### src/rtl/branch_target_table.sv
// Multi-bank, runtime-loadable branch-target table: combinational read port plus
// a serial loader FSM that fills one bank entry by entry.
module branch_target_table #(
  parameter int ADDR_W    = 5,
  parameter int TARGET_W  = 10,
  parameter int NUM_BANKS = 3,
  localparam int BANK_W   = (NUM_BANKS > 1) ? $clog2(NUM_BANKS) : 1
) (
  input  logic                Clk,
  input  logic                Reset_n,
  input  logic [BANK_W-1:0]   BankSel,
  input  logic [ADDR_W-1:0]   Addr,
  output logic [TARGET_W-1:0] Target,
  output logic                Hit,
  input  logic                LoadStart,
  input  logic [BANK_W-1:0]   LoadBank,
  input  logic [ADDR_W-1:0]   LoadLen,
  input  logic [TARGET_W-1:0] LoadData,
  input  logic                LoadValid,
  output logic                LoadReady,
  input  logic                LoadAbort,
  output logic                LoadDone,
  output logic                LoadErr,
  output logic                Busy,
  output logic [1:0]          DbgState
);

  localparam int DEPTH = 2 ** ADDR_W;
  localparam logic [BANK_W:0] NB     = (BANK_W + 1)'(NUM_BANKS);
  localparam logic [ADDR_W:0] FULL   = (ADDR_W + 1)'(DEPTH);
  localparam logic [ADDR_W:0] ONE    = (ADDR_W + 1)'(1);

  // Load handshake: a data beat transfers on a cycle where LoadValid and
  // LoadReady are both high and LoadAbort is low; LoadReady is high only in LOAD.
  typedef enum logic [1:0] {
    IDLE = 2'd0,
    LOAD = 2'd1,
    DONE = 2'd2
  } state_t;

  state_t state, state_next;

  logic [BANK_W-1:0]   cur_bank;
  logic [ADDR_W:0]     len;
  logic [ADDR_W-1:0]   ptr;
  logic                load_err_q;
  logic [DEPTH-1:0]    valid [NUM_BANKS];
  logic [TARGET_W-1:0] mem   [NUM_BANKS][DEPTH];

  logic                bank_ok;
  logic                start_ok;
  logic                start_bad;
  logic                wr_en;
  logic                last;
  logic                rd_ok;
  logic [BANK_W-1:0]   rd_bank;

  assign bank_ok   = ({1'b0, LoadBank} < NB);
  assign start_ok  = (state == IDLE) && LoadStart && bank_ok;
  assign start_bad = (state == IDLE) && LoadStart && !bank_ok;
  assign wr_en     = (state == LOAD) && LoadValid && !LoadAbort;
  assign last      = ({1'b0, ptr} == (len - ONE));

  always_ff @(posedge Clk or negedge Reset_n) begin
    if (!Reset_n) begin
      state <= IDLE;
    end else begin
      state <= state_next;
    end
  end

  always_comb begin
    state_next = state;
    case (state)
      IDLE: if (start_ok) state_next = LOAD;
      LOAD: begin
        if (LoadAbort) begin
          state_next = IDLE;
        end else if (wr_en && last) begin
          state_next = DONE;
        end
      end
      DONE:    state_next = IDLE;
      default: state_next = IDLE;
    endcase
  end

  always_ff @(posedge Clk or negedge Reset_n) begin
    if (!Reset_n) begin
      cur_bank   <= '0;
      len        <= '0;
      ptr        <= '0;
      load_err_q <= 1'b0;
    end else begin
      load_err_q <= start_bad;
      if (start_ok) begin
        cur_bank <= LoadBank;
        len      <= (LoadLen == '0) ? FULL : {1'b0, LoadLen};
        ptr      <= '0;
      end else if (wr_en) begin
        // A full-depth load wraps ptr to 0 on its last write; DONE follows, so it is never reused.
        ptr <= ptr + 1'b1;
      end
    end
  end

  always_ff @(posedge Clk or negedge Reset_n) begin
    if (!Reset_n) begin
      for (int b = 0; b < NUM_BANKS; b++) valid[b] <= '0;
    end else if (start_ok) begin
      valid[LoadBank] <= '0;
    end else if (wr_en) begin
      valid[cur_bank][ptr] <= 1'b1;
    end
  end

  // Table contents are deliberately left unreset; the valid bits gate every read.
  always_ff @(posedge Clk) begin
    if (wr_en) mem[cur_bank][ptr] <= LoadData;
  end

  // The bank under load is locked only while entries are still arriving;
  // it becomes readable in the DONE cycle.
  assign rd_ok   = ({1'b0, BankSel} < NB);
  assign rd_bank = rd_ok ? BankSel : '0;
  assign Hit     = rd_ok && valid[rd_bank][Addr] && !((state == LOAD) && (BankSel == cur_bank));
  assign Target  = Hit ? mem[rd_bank][Addr] : '0;

  assign LoadReady = (state == LOAD);
  assign LoadDone  = (state == DONE);
  assign LoadErr   = load_err_q;
  assign Busy      = (state != IDLE);
  assign DbgState  = state;

endmodule

### config.mk
export PLATFORM = ihp-sg13g2
export DESIGN_NAME = branch_target_table
export DESIGN_NICKNAME = d
export VERILOG_FILES = /design/src/rtl/branch_target_table.sv
export SDC_FILE = /design/constraint.sdc
export NUM_CORES = 1
export LEC_CHECK = 0
export BUFFER_PORTS_ARGS = -buffer_cell sg13g2_buf_2
export CAP_MARGIN = 10
export CORE_MARGIN = 20
export CORE_UTILIZATION = 60
export DETAILED_ROUTE_END_ITERATION = 12
export PLACE_DENSITY = 0.78
export REMOVE_ABC_BUFFERS = 1
export SLEW_MARGIN = 20
export SYNTH_ARGS = -nofsm -noshare
export SYNTH_HDL_FRONTEND = slang
export SYNTH_SLANG_ARGS = --single-unit
### constraint.sdc
create_clock -name Clk -period 3.2 [get_ports Clk]
set_input_delay 0.64 -clock Clk [delete_from_list [all_inputs] [get_ports Clk]]
set_output_delay 0.64 -clock Clk [all_outputs]
set_load 0.05 [all_outputs]
======== Word level (Yosys, flattened, before mapping) ========
Memory sizes are Yosys's and may differ from the RTL's.
Cells that the tools add are included.
word-level totals
  memory bits (writable) .................. 960
  memories ................................ 1
  output and inout port bits .............. 17
  word-level logic and storage cells ...... 88
  input bits .............................. 29
  flip-flop bits (word level) ............. 112
memories
  memory  depth  bits a word  rd ports  clocked after Yosys merged registers in  write ports  RTL line  RTL
  mem     3      320          1         0                                        1            48        logic [TARGET_W-1:0] mem [NUM_BANKS][DEPTH];
operators by class
  add/subtract/negate cells ............... 2
  reductions and logical operators ........ 21
  bitwise operators ....................... 8
  mux-type cells .......................... 29
  equal/unequal tests ..................... 6
  order comparisons ....................... 13
operators with widths
  kind                   number
  $mux W320              1
  $mux W96               2
  $demux W32 S2          2
  $mux W32               4
  $and A96 B96 Y96       1
  $not A96 Y96           1
  $or A96 B96 Y96        1
  $bmux W32 S2           1
  $bmux W10 S5           1
  $demux W10 S5          1
  $mux W10               4
  $logic_and A1 B1 Y1    13
  $ge A6 B6 Y1 const B   2
  $lt A5 B6 Y1 const B   2
  $not A5 Y6             2
  $mux W5                2
  $ge A3 B3 Y1 const B   3
  $not A2 Y3             3
  $mux W2                4
  $eq A5 B6 Y1           1
  $lt A3 B1 Y1 const B   2
  $lt A6 B1 Y1 const B   1
  $mux W6                1
  $sub A6 B1 Y6 const B  1
  17 further kinds       23

======== Logic depth before layout (Yosys ltp) ========
Gate-level depths: netlist (run 1).
  depth in word-level cells ............... 11
  gate-level depth with buffers ........... 13
  mapped depth without buffers ............ 8

======== Worst setup path after synthesis (run 1) ========
No wires, ideal clock.
  kind .................................... input-to-output
  start point ............................. in BankSel[1]
  end point ............................... out Target[8]
  data required time ...................... 2,560 ps
  data arrival time ....................... 2,350 ps
  stages .................................. 12
  path buffers ............................ 4
  path slack .............................. 210 ps
  cells stage by stage .................... buf_16 > nor2b_2 > buf_8 > buf_16 > nand2_2 > nand3_1 > nand4_1 > a221oi_1 > a221oi_1 > or4_1 > buf_4 > nor4_1
between the ends
  longest elaborated chain between the ends .. 11
  elaborated cells on any way between the ends .. 18
  classes of those cells .................. order compare (1); eq/ne (1); mux (10); bitwise (1); reduce/logical (4); memory (1)
ends and longest elaborated chain
  what                                         RTL line  RTL
  start: declaration                           11        input logic [BANK_W-1:0] BankSel,
  $lt A2 B2 Y1                                 124       assign rd_ok = ({1'b0, BankSel} < NB);
  $mux W2                                      125       assign rd_bank = rd_ok ? BankSel : '0;
  $not A2 Y3 (not written as such)             126       assign Hit = rd_ok && valid[rd_bank][Addr] && !((state == LOAD) && (BankSel == cur_bank));
  $bmux W32 S2                                 126
  $mux W32 (not written as such) (2 in a row)  126
  $bmux W1 S5                                  126
  $mux W1 (not written as such)                126
  $logic_and A1 B1 Y1 (2 in a row)             126
  $mux W10 (*)                                 127       assign Target = Hit ? mem[rd_bank][Addr] : '0;
  end: declaration                             13        output logic [TARGET_W-1:0] Target,
Every way passes the cells marked *; elsewhere a longest branch is shown, timed or not. The select of a mux whose other input is x is not followed.

======== Worst setup path in the final report (run 1) ========
  start point ............................. in BankSel[1]
  end point ............................... out Target[4]
Same word-level chain as after synthesis.

==> results of run 1 <==
[placed cells by master (no fill, tap or decap), types with 5 or more instances in the layout]
| cell | netlist | final |
|---|---|---|
| nand3_1 | 208 | 208 |
| and4_1 | 9 | 7 |
| a221oi_1 | 12 | 12 |
| a21o_1 | 37 | 37 |
| nor3_2 | 11 | 16 |
| a21oi_1 | 49 | 44 |
| buf_16 | 3 | 198 |
| nand4_1 | 37 | 37 |
| nand2b_1 | 24 | 22 |
| buf_1 | 157 | 404 |
| nor3_1 | 32 | 27 |
| inv_1 | 41 | 40 |
| a21oi_2 | 0 | 5 |
| and2_1 | 5 | 5 |
| buf_8 | 40 | 67 |
| tiehi | 1 | 960 |
| nor4_2 | 3 | 9 |
| nand2_2 | 12 | 12 |
| nand2_1 | 511 | 511 |
| mux4_1 | 143 | 143 |
| buf_2 | 98 | 152 |
| mux2_1 | 1076 | 1074 |
| o21ai_1 | 71 | 71 |
| nor4_1 | 14 | 8 |
| xnor2_1 | 5 | 5 |
| buf_4 | 113 | 57 |
| nor2_1 | 125 | 124 |
| or2_1 | 10 | 9 |
| a22oi_1 | 28 | 28 |
| nor2b_1 | 29 | 26 |
| dfrbpq_1 | 1072 | 1072 |
[cell type report]
class | instances | area, µm²
Clock buffer | 189 | 8570
Fill cell | 6027 | 42100
Inverter | 43 | 243
Multi-Input combinational cell | 2467 | 35900
Sequential cell | 1072 | 52500
Tie cell | 960 | 6970
Timing Repair Buffer | 689 | 7130
[state kept, by name, indices dropped and copies added, names as in the netlist]
register,count
mem,960
valid,96
len,6
ptr,5
DbgState,2
cur_bank,2
LoadErr,1
[routing by layer]
layer	global-route usage	wire length (µm)
Metal2	0.315	99500
Metal3	0.223	91400
Metal4	0.00419	7730
Metal5	0.000447	357
[worst max-delay path: stages]
cell	delay [ns]
buf_4	0.11
nor2b_2	0.13
buf_8	0.09
buf_2	0.08
buf_8	0.08
mux4_1	0.22
mux4_1	0.19
or2_1	0.11
a221oi_1	0.26
or4_1	0.17
buf_2	0.10
buf_8	0.09
nor2_1	0.05
buf_2	0.09
buf_4	0.11
[path summary, 6_finish.rpt]
path / startpoint / end
worst max-delay path: BankSel[1] / Target[4]
worst min-delay path: valid[17] / valid[17]
worst max register to register: DbgState[1] / mem[1][17]
worst min register to register: valid[17] / valid[17]
max in group asynchronous: Reset_n / valid[74]
min in group asynchronous: Reset_n / valid[33]
[stage by stage]
step                utilization  TNS, ns
floorplan                     -   -70.71
global placement          0.665    -1.64
detailed placement        0.665    -1.76
CTS                       0.722  -0.0127
global route              0.726  -0.0541
finish                    0.726        0
[kinds of logic (layout without fill, tap and decap cells)]
group / Yosys count / count (layout)
xor gates and xnor gates: 7 / 7
DFF: 1072 / 1072
and+or+nand+nor: 1044 / 1044
other: 1 / 960
AOI/OAI and AO/OA: 197 / 197
buffers and inverters: 454 / 921
muxes: 1219 / 1219
[Yosys cell counts, types with 3 or more instances]
library cell and instances:
mux2_1 1076, dfrbpq_1 1072, nand2_1 511, nand3_1 208, buf_1 157, mux4_1 143, nor2_1 125, buf_4 113
buf_2 98, o21ai_1 71, a21oi_1 49, inv_1 41, buf_8 40, a21o_1 37, nand4_1 37, nor3_1 32
nor2b_1 29, a22oi_1 28, nand2b_1 24, nor4_1 14, a221oi_1 12, nand2_2 12, nor3_2 11, or2_1 10
and4_1 9, and2_1 5, xnor2_1 5, nand3b_1 4, buf_16 3, nor4_2 3, or3_1 3
[power groups by stage]
stage / clock, µW / sequential (µW) / combinational (µW)
finish: 12800 / 19100 / 2000
global route: 13200 / 19100 / 2130
CTS: 12700 / 19100 / 1910
detailed placement: 0 / 19200 / 1870
global placement: 0 / 19200 / 1850
floorplan: 0 / 19200 / 1150
[repair_timing]
item	4_1_cts	5_1_grt
pin swaps	10	26
endpoints found under the setup margin	10	10
gates resized for setup	46	69
setup buffers	1	12
==> impl_results.md, run 1 <==
- Compound-Gate Fraction of Synth Area: 0.0218
- Routed WL: just under 200000 µm
- Max Slew Vio Count: 0
- Largest area contributor in the netlist: dfrbpq_1
- Tap cells: 0
- Worst-Skew Late Latency: ~0.4 ns
- Post-synth top area share: 0.563
- Min Clock Period, post-route: 3.17 ns
- Simple-gate area share of the yosys netlist: 0.0928
- DIE AREA: approximately 190000 µm²
- Switching Fraction: 0.162
- Root Driver: buf_16
- Die W: about 430 µm
- Clk network pwr share: 0.377
- RD Place Congestion: roughly 0.51
- Post-Layout Cell Count: approximately 5400
- Worst EP arrival: around 2.5 ns
- Max-fanout violation count: 1
- CTS Sinks: 1072
- Gate Count Post-Synth: 3994
- Cts bufs inserted: around 180
- Final Hold Viols: 0
- Crit. End Element: output port
- FF-to-FF setup slack: 0.88 ns
- Hpwl dp: between 100000 and 150000 µm
- Number of global-route vias before repair: between 30000 and 40000
- Seq/Total Area, Yosys: 0.563
- DRC: 0
- Largest net degree at the start of global routing: 17
- Part of the power in registers: 0.564
- Largest fanout on the critical path: 8
- Placed Cells: between 5000 and 6000
- Startpoint types: primary input
- Setup Slack @ Placement: -0.431 ns
- Design Power: between 30000 and 40000 µW
- Hold path depth: 2
- Pint: ~28000 µW
- Worst slew margin relative to its limit: 0.761
- Worst VDD drop: 9140 µV
- Clk slew on worst S/H paths: roughly 0.02 ns
- Failing checks: max-fanout violations
- Final setup margin: about 0.032 ns
- Post-DP Area: 102000 µm²
- DR vias: about 34000
- Multiplexer area fraction after synthesis: 0.268
- Worst Skew: roughly 0.016 ns
- Hold buffers post-CTS: 0
- Max-Cap Viols: 0
- R2r worst-path depth: 9
- Pre-antenna DRT Iters: 5
- Die H: 434 µm
- Share of cells above drive strength 1: 0.0983
- Inserted Diodes: 0
- LEAKAGE: ~3.5 µW
- Final net count: 5445
- Main area contributors after synthesis: dfrbpq_1 56%, mux2_1 21%, mux4_1 5.8%, nand2_1 4.0%, nand3_1 2.0%
- Input/output buffers: 45
- Final global-route overflow total: 0
- Global-route wire length before repair: a little under 300000 µm
- Psw: between 5000 and 6000 µW
- Via/cell ratio: roughly 6.3
- Post-Syn Area: just over 90000 µm²
- Status: finished, violations left
- Top_reg_cell synth: dfrbpq_1
- Mean Syn Cell Area: approximately 23 µm²
- Initial antenna violation count: 2
- Final setup violation count: 0
- Starting Density: 0.608
- Crit Path Class: in -> out
- Area grow syn2layout: 19.4%
- Logic pwr share: 0.059
- Core area: 153000 µm²
- Seq cells post-synth: around 1100
- PwrDens: between 300 and 400 nW/µm²
- Unrepaired setup endpoints after global routing: yes
- Clk buf depth: 4
- All-Layer GR Usage: 0.134
- Hold_ws: 0.292 ns
- Largest family of logic cells by synthesized area: multiplexers
- H-tree Lvls: 5
- Top-Level Pins: 46
- Detailed Route Iter0 Violations: ~2200
- Rows: a little over 100
- WL/cell: between 30 and 40 µm
- CTS tree: built
- Max Clock Freq: roughly 320 MHz
- WP data required: 2.56 ns
- Synth unique cells: 40
- Worst Hold Class: reg -> reg
- Worst-margin pin slew: approximately 0.6 ns
- Final Instance Area: approximately 110000 µm²
- Warnings, synthesis: 1
- Final ANT Viol Nets: 0
- Post-synthesis xor/xnor area fraction: 0.00109
- Final critical-path share of the clock period: 0.990
Power figures use the tool's default switching activity.
==> inputs of run 2 (changes only) <==
==> constraint.sdc (replaced) <==
create_clock -name Clk -period 3.1 [get_ports Clk]
set_input_delay 0.62 -clock Clk [delete_from_list [all_inputs] [get_ports Clk]]
set_output_delay 0.62 -clock Clk [all_outputs]
set_load 0.05 [all_outputs]
==> impl_results.md, run 2 (synthesis gave the netlist of run 1 again) <==
- H-tree Lvls: 5 (unchanged)
- Worst hold path startpoint: valid[23]
- Global-route wire length before repair: 294000 µm (+1.3%)
- Max Slew Vio Count: 0 (unchanged)
- Setup TNS: -0.0695 ns (-0.0695 ns)
- Crit-path max cell delay: 0.34 ns (+0.08 ns)
- Hold_ws: 0.288 ns (-0.00428 ns)
- Worst r2r src: DbgState[1]
- DRC: 0 (unchanged)
- Failing checks: max-fanout violations, negative setup slack
- CP max-delay cell: nor4_2
- Post-Layout Cell Count: 5448 (+0.52%)
- Final ANT Viol Nets: 0 (unchanged)
- Worst Hold Class: reg -> reg
- Number of global-route vias before repair: 36200 (+0.91%)
- Initial antenna violation count: 5 (+3)
- Worst-Skew Late Latency: 0.41 ns (about the same)
- LEAKAGE: 3.45 µW (-1.2%)
- Input/output buffers: 45 (unchanged)
- Clk buf depth: 4 (unchanged)
- DR vias: 34817 (+1.7%)
- Hpwl dp: 152000 µm (+1.5%)
- Largest net degree at the start of global routing: 17 (unchanged)
- Inserted Diodes: 0 (unchanged)
- Most frequent cells in the layout: 1075 x mux2_1, 1072 x dfrbpq_1, 960 x tiehi
- Placed Cells: 5237 (+0.33%)
- Rows: 103 (unchanged)
- Largest regs: mem x960, valid x96, len x6
- Commonest non-fill, non-tap cell in the layout: mux2_1
- WL Metal2: 100000 µm (+0.55%)
- Largest register FFs: 960 (unchanged)
- Metal4 wire length: 9730 µm (+26%)
- Max-Cap Viols: 0 (unchanged)
- Max Clock Freq: 318 MHz
- WP data required: 2.48 ns (-0.08 ns)
- Top-Level Pins: 46 (unchanged)
- Pre-antenna DRT Iters: 5 (unchanged)
- Area grow syn2layout: 20.5%
- Max-fanout violation count: 1 (unchanged)
- Root Driver: buf_16
- Worst VDD drop: 8440 µV (-7.7%)
- Largest fanout on the critical path: 6 (-2)
- Final critical-path share of the clock period: 1.01
- Critical-path cell list: buf_16, buf_16, nor2b_2, buf_2, buf_4, nand2_2, nand3_1, nand4_1, a221oi_1, nor4_2, or4_1, buf_8, nor4_2, buf_8
- Die W: 434 µm (unchanged)
- Crit path from: BankSel[0]
- CTS Sinks: 1072 (unchanged)
- Top reg by flops: mem
- Unrepaired setup endpoints after global routing: yes
- Starting Density: 0.608 (unchanged)
- Worst Skew: 0.0188 ns (+0.00260 ns)
- Detailed Route Iter0 Violations: 2347 (+8.0%)
- Clk slew on worst S/H paths: 0.03 ns (about the same)
- DIE AREA: 189000 µm² (unchanged)
- Tap cells: 0 (unchanged)
- PwrDens: 312 nW/µm² (+2.5%)
- Cts bufs inserted: 183 (unchanged)
- Die H: 434 µm (unchanged)
- Final core utilization: 0.733 (+0.00680)
- Worst-margin pin slew: 0.644 ns (+0.0442 ns)
- Status: finished, violations left
- Worst EP arrival: 2.53 ns (about the same)
- Final net count: 5473 (+0.51%)
- Hold buffers post-CTS: 0 (unchanged)
- Share of cells above drive strength 1: 0.109 (+0.0105)
- Min Clock Period, post-route: 3.15 ns
- WL/cell: 36.9 µm (+0.56%)
- RD Place Congestion: 0.513 (+0.69%)
- Metal3 routed WL: 90800 µm (-0.56%)
- Core area: 153000 µm² (unchanged)
- Crit Path Class: in -> out
- Via/cell ratio: 6.39 (+1.2%)
- Final Hold Viols: 0 (unchanged)
- Routed WL: 201000 µm (+1.1%)
- Startpoint types: primary input
- Final global-route overflow total: 0 (unchanged)
- CTS tree: built
- Final setup violation count: 2 (+2)
- Worst slew margin relative to its limit: 0.743 (-0.0176)
- Final setup margin: -0.0450 ns (-0.0767 ns)
- Crit. End Element: output port
- All-Layer GR Usage: 0.135 (+0.00193)
run 2: cell count changes in the layout (fill, tap and decap cells not counted), sizes merged:
cell / change
buf: +28
run 2: area by class of cell:
cell class                 instances  area (µm²)
sequential                      1072       52500
fill                            5958       41000
multi-input combinational       2467       36000
clock buffer                     189        8570
timing repair buffer             717        8070
tie                              960        6970
inverter                          43         241
run 2: repair_timing:
| item | 4_1_cts | 5_1_grt |
|---|---|---|
| endpoints found under the setup margin | 10 | 11 |
| pin swaps | 39 | 50 |
| setup buffers | 21 | 8 |
| resized for setup | 115 | 71 |
run 2: worst paths after layout:
kind	endpoint	slack, ns	depth (start not counted)
setup / recovery	Target[8]	-0.05	14
hold / removal	valid[23]	0.29	2
setup reg to reg	mem[1][198]	0.76	8
hold reg to reg	valid[23]	0.29	2
max in group asynchronous	valid[61]	1.73	5
min in group asynchronous	valid[33]	0.47	1
run 2: through the flow:
| step | power (µW) | instance area (µm²) | worst slack, ns |
|---|---|---|---|
| floorplan | 21000 | 95500 | -6.89 |
| CTS | 34900 | 112000 | -0.0325 |
| global route | 35700 | 112000 | -0.0996 |
| global placement | 21800 | 102000 | -0.469 |
| finish | 35000 | 112000 | -0.0450 |
| detailed placement | 21800 | 102000 | -0.599 |
run 2: layer usage:
layer	part of all wire	up-vias	track usage
Metal2	0.50	16512	0.324
Metal1	-	17007	-
Metal3	0.45	1258	0.222
Metal5	0.0023	-	0
Metal4	0.048	40	0.00552
run 2: report_power, final:
| group | internal (µW) | switching (µW) |
|---|---|---|
| combinational | 972 | 1160 |
| sequential | 19500 | 212 |
| clock | 8870 | 4310 |
| total | 29300 | 5680 |
run 2: critical path, delay by kind of cell:
kind | cells | cell delay [ns]
buf+inv | 6 | 0.67
compound gates | 1 | 0.16
simple gates | 7 | 1.05
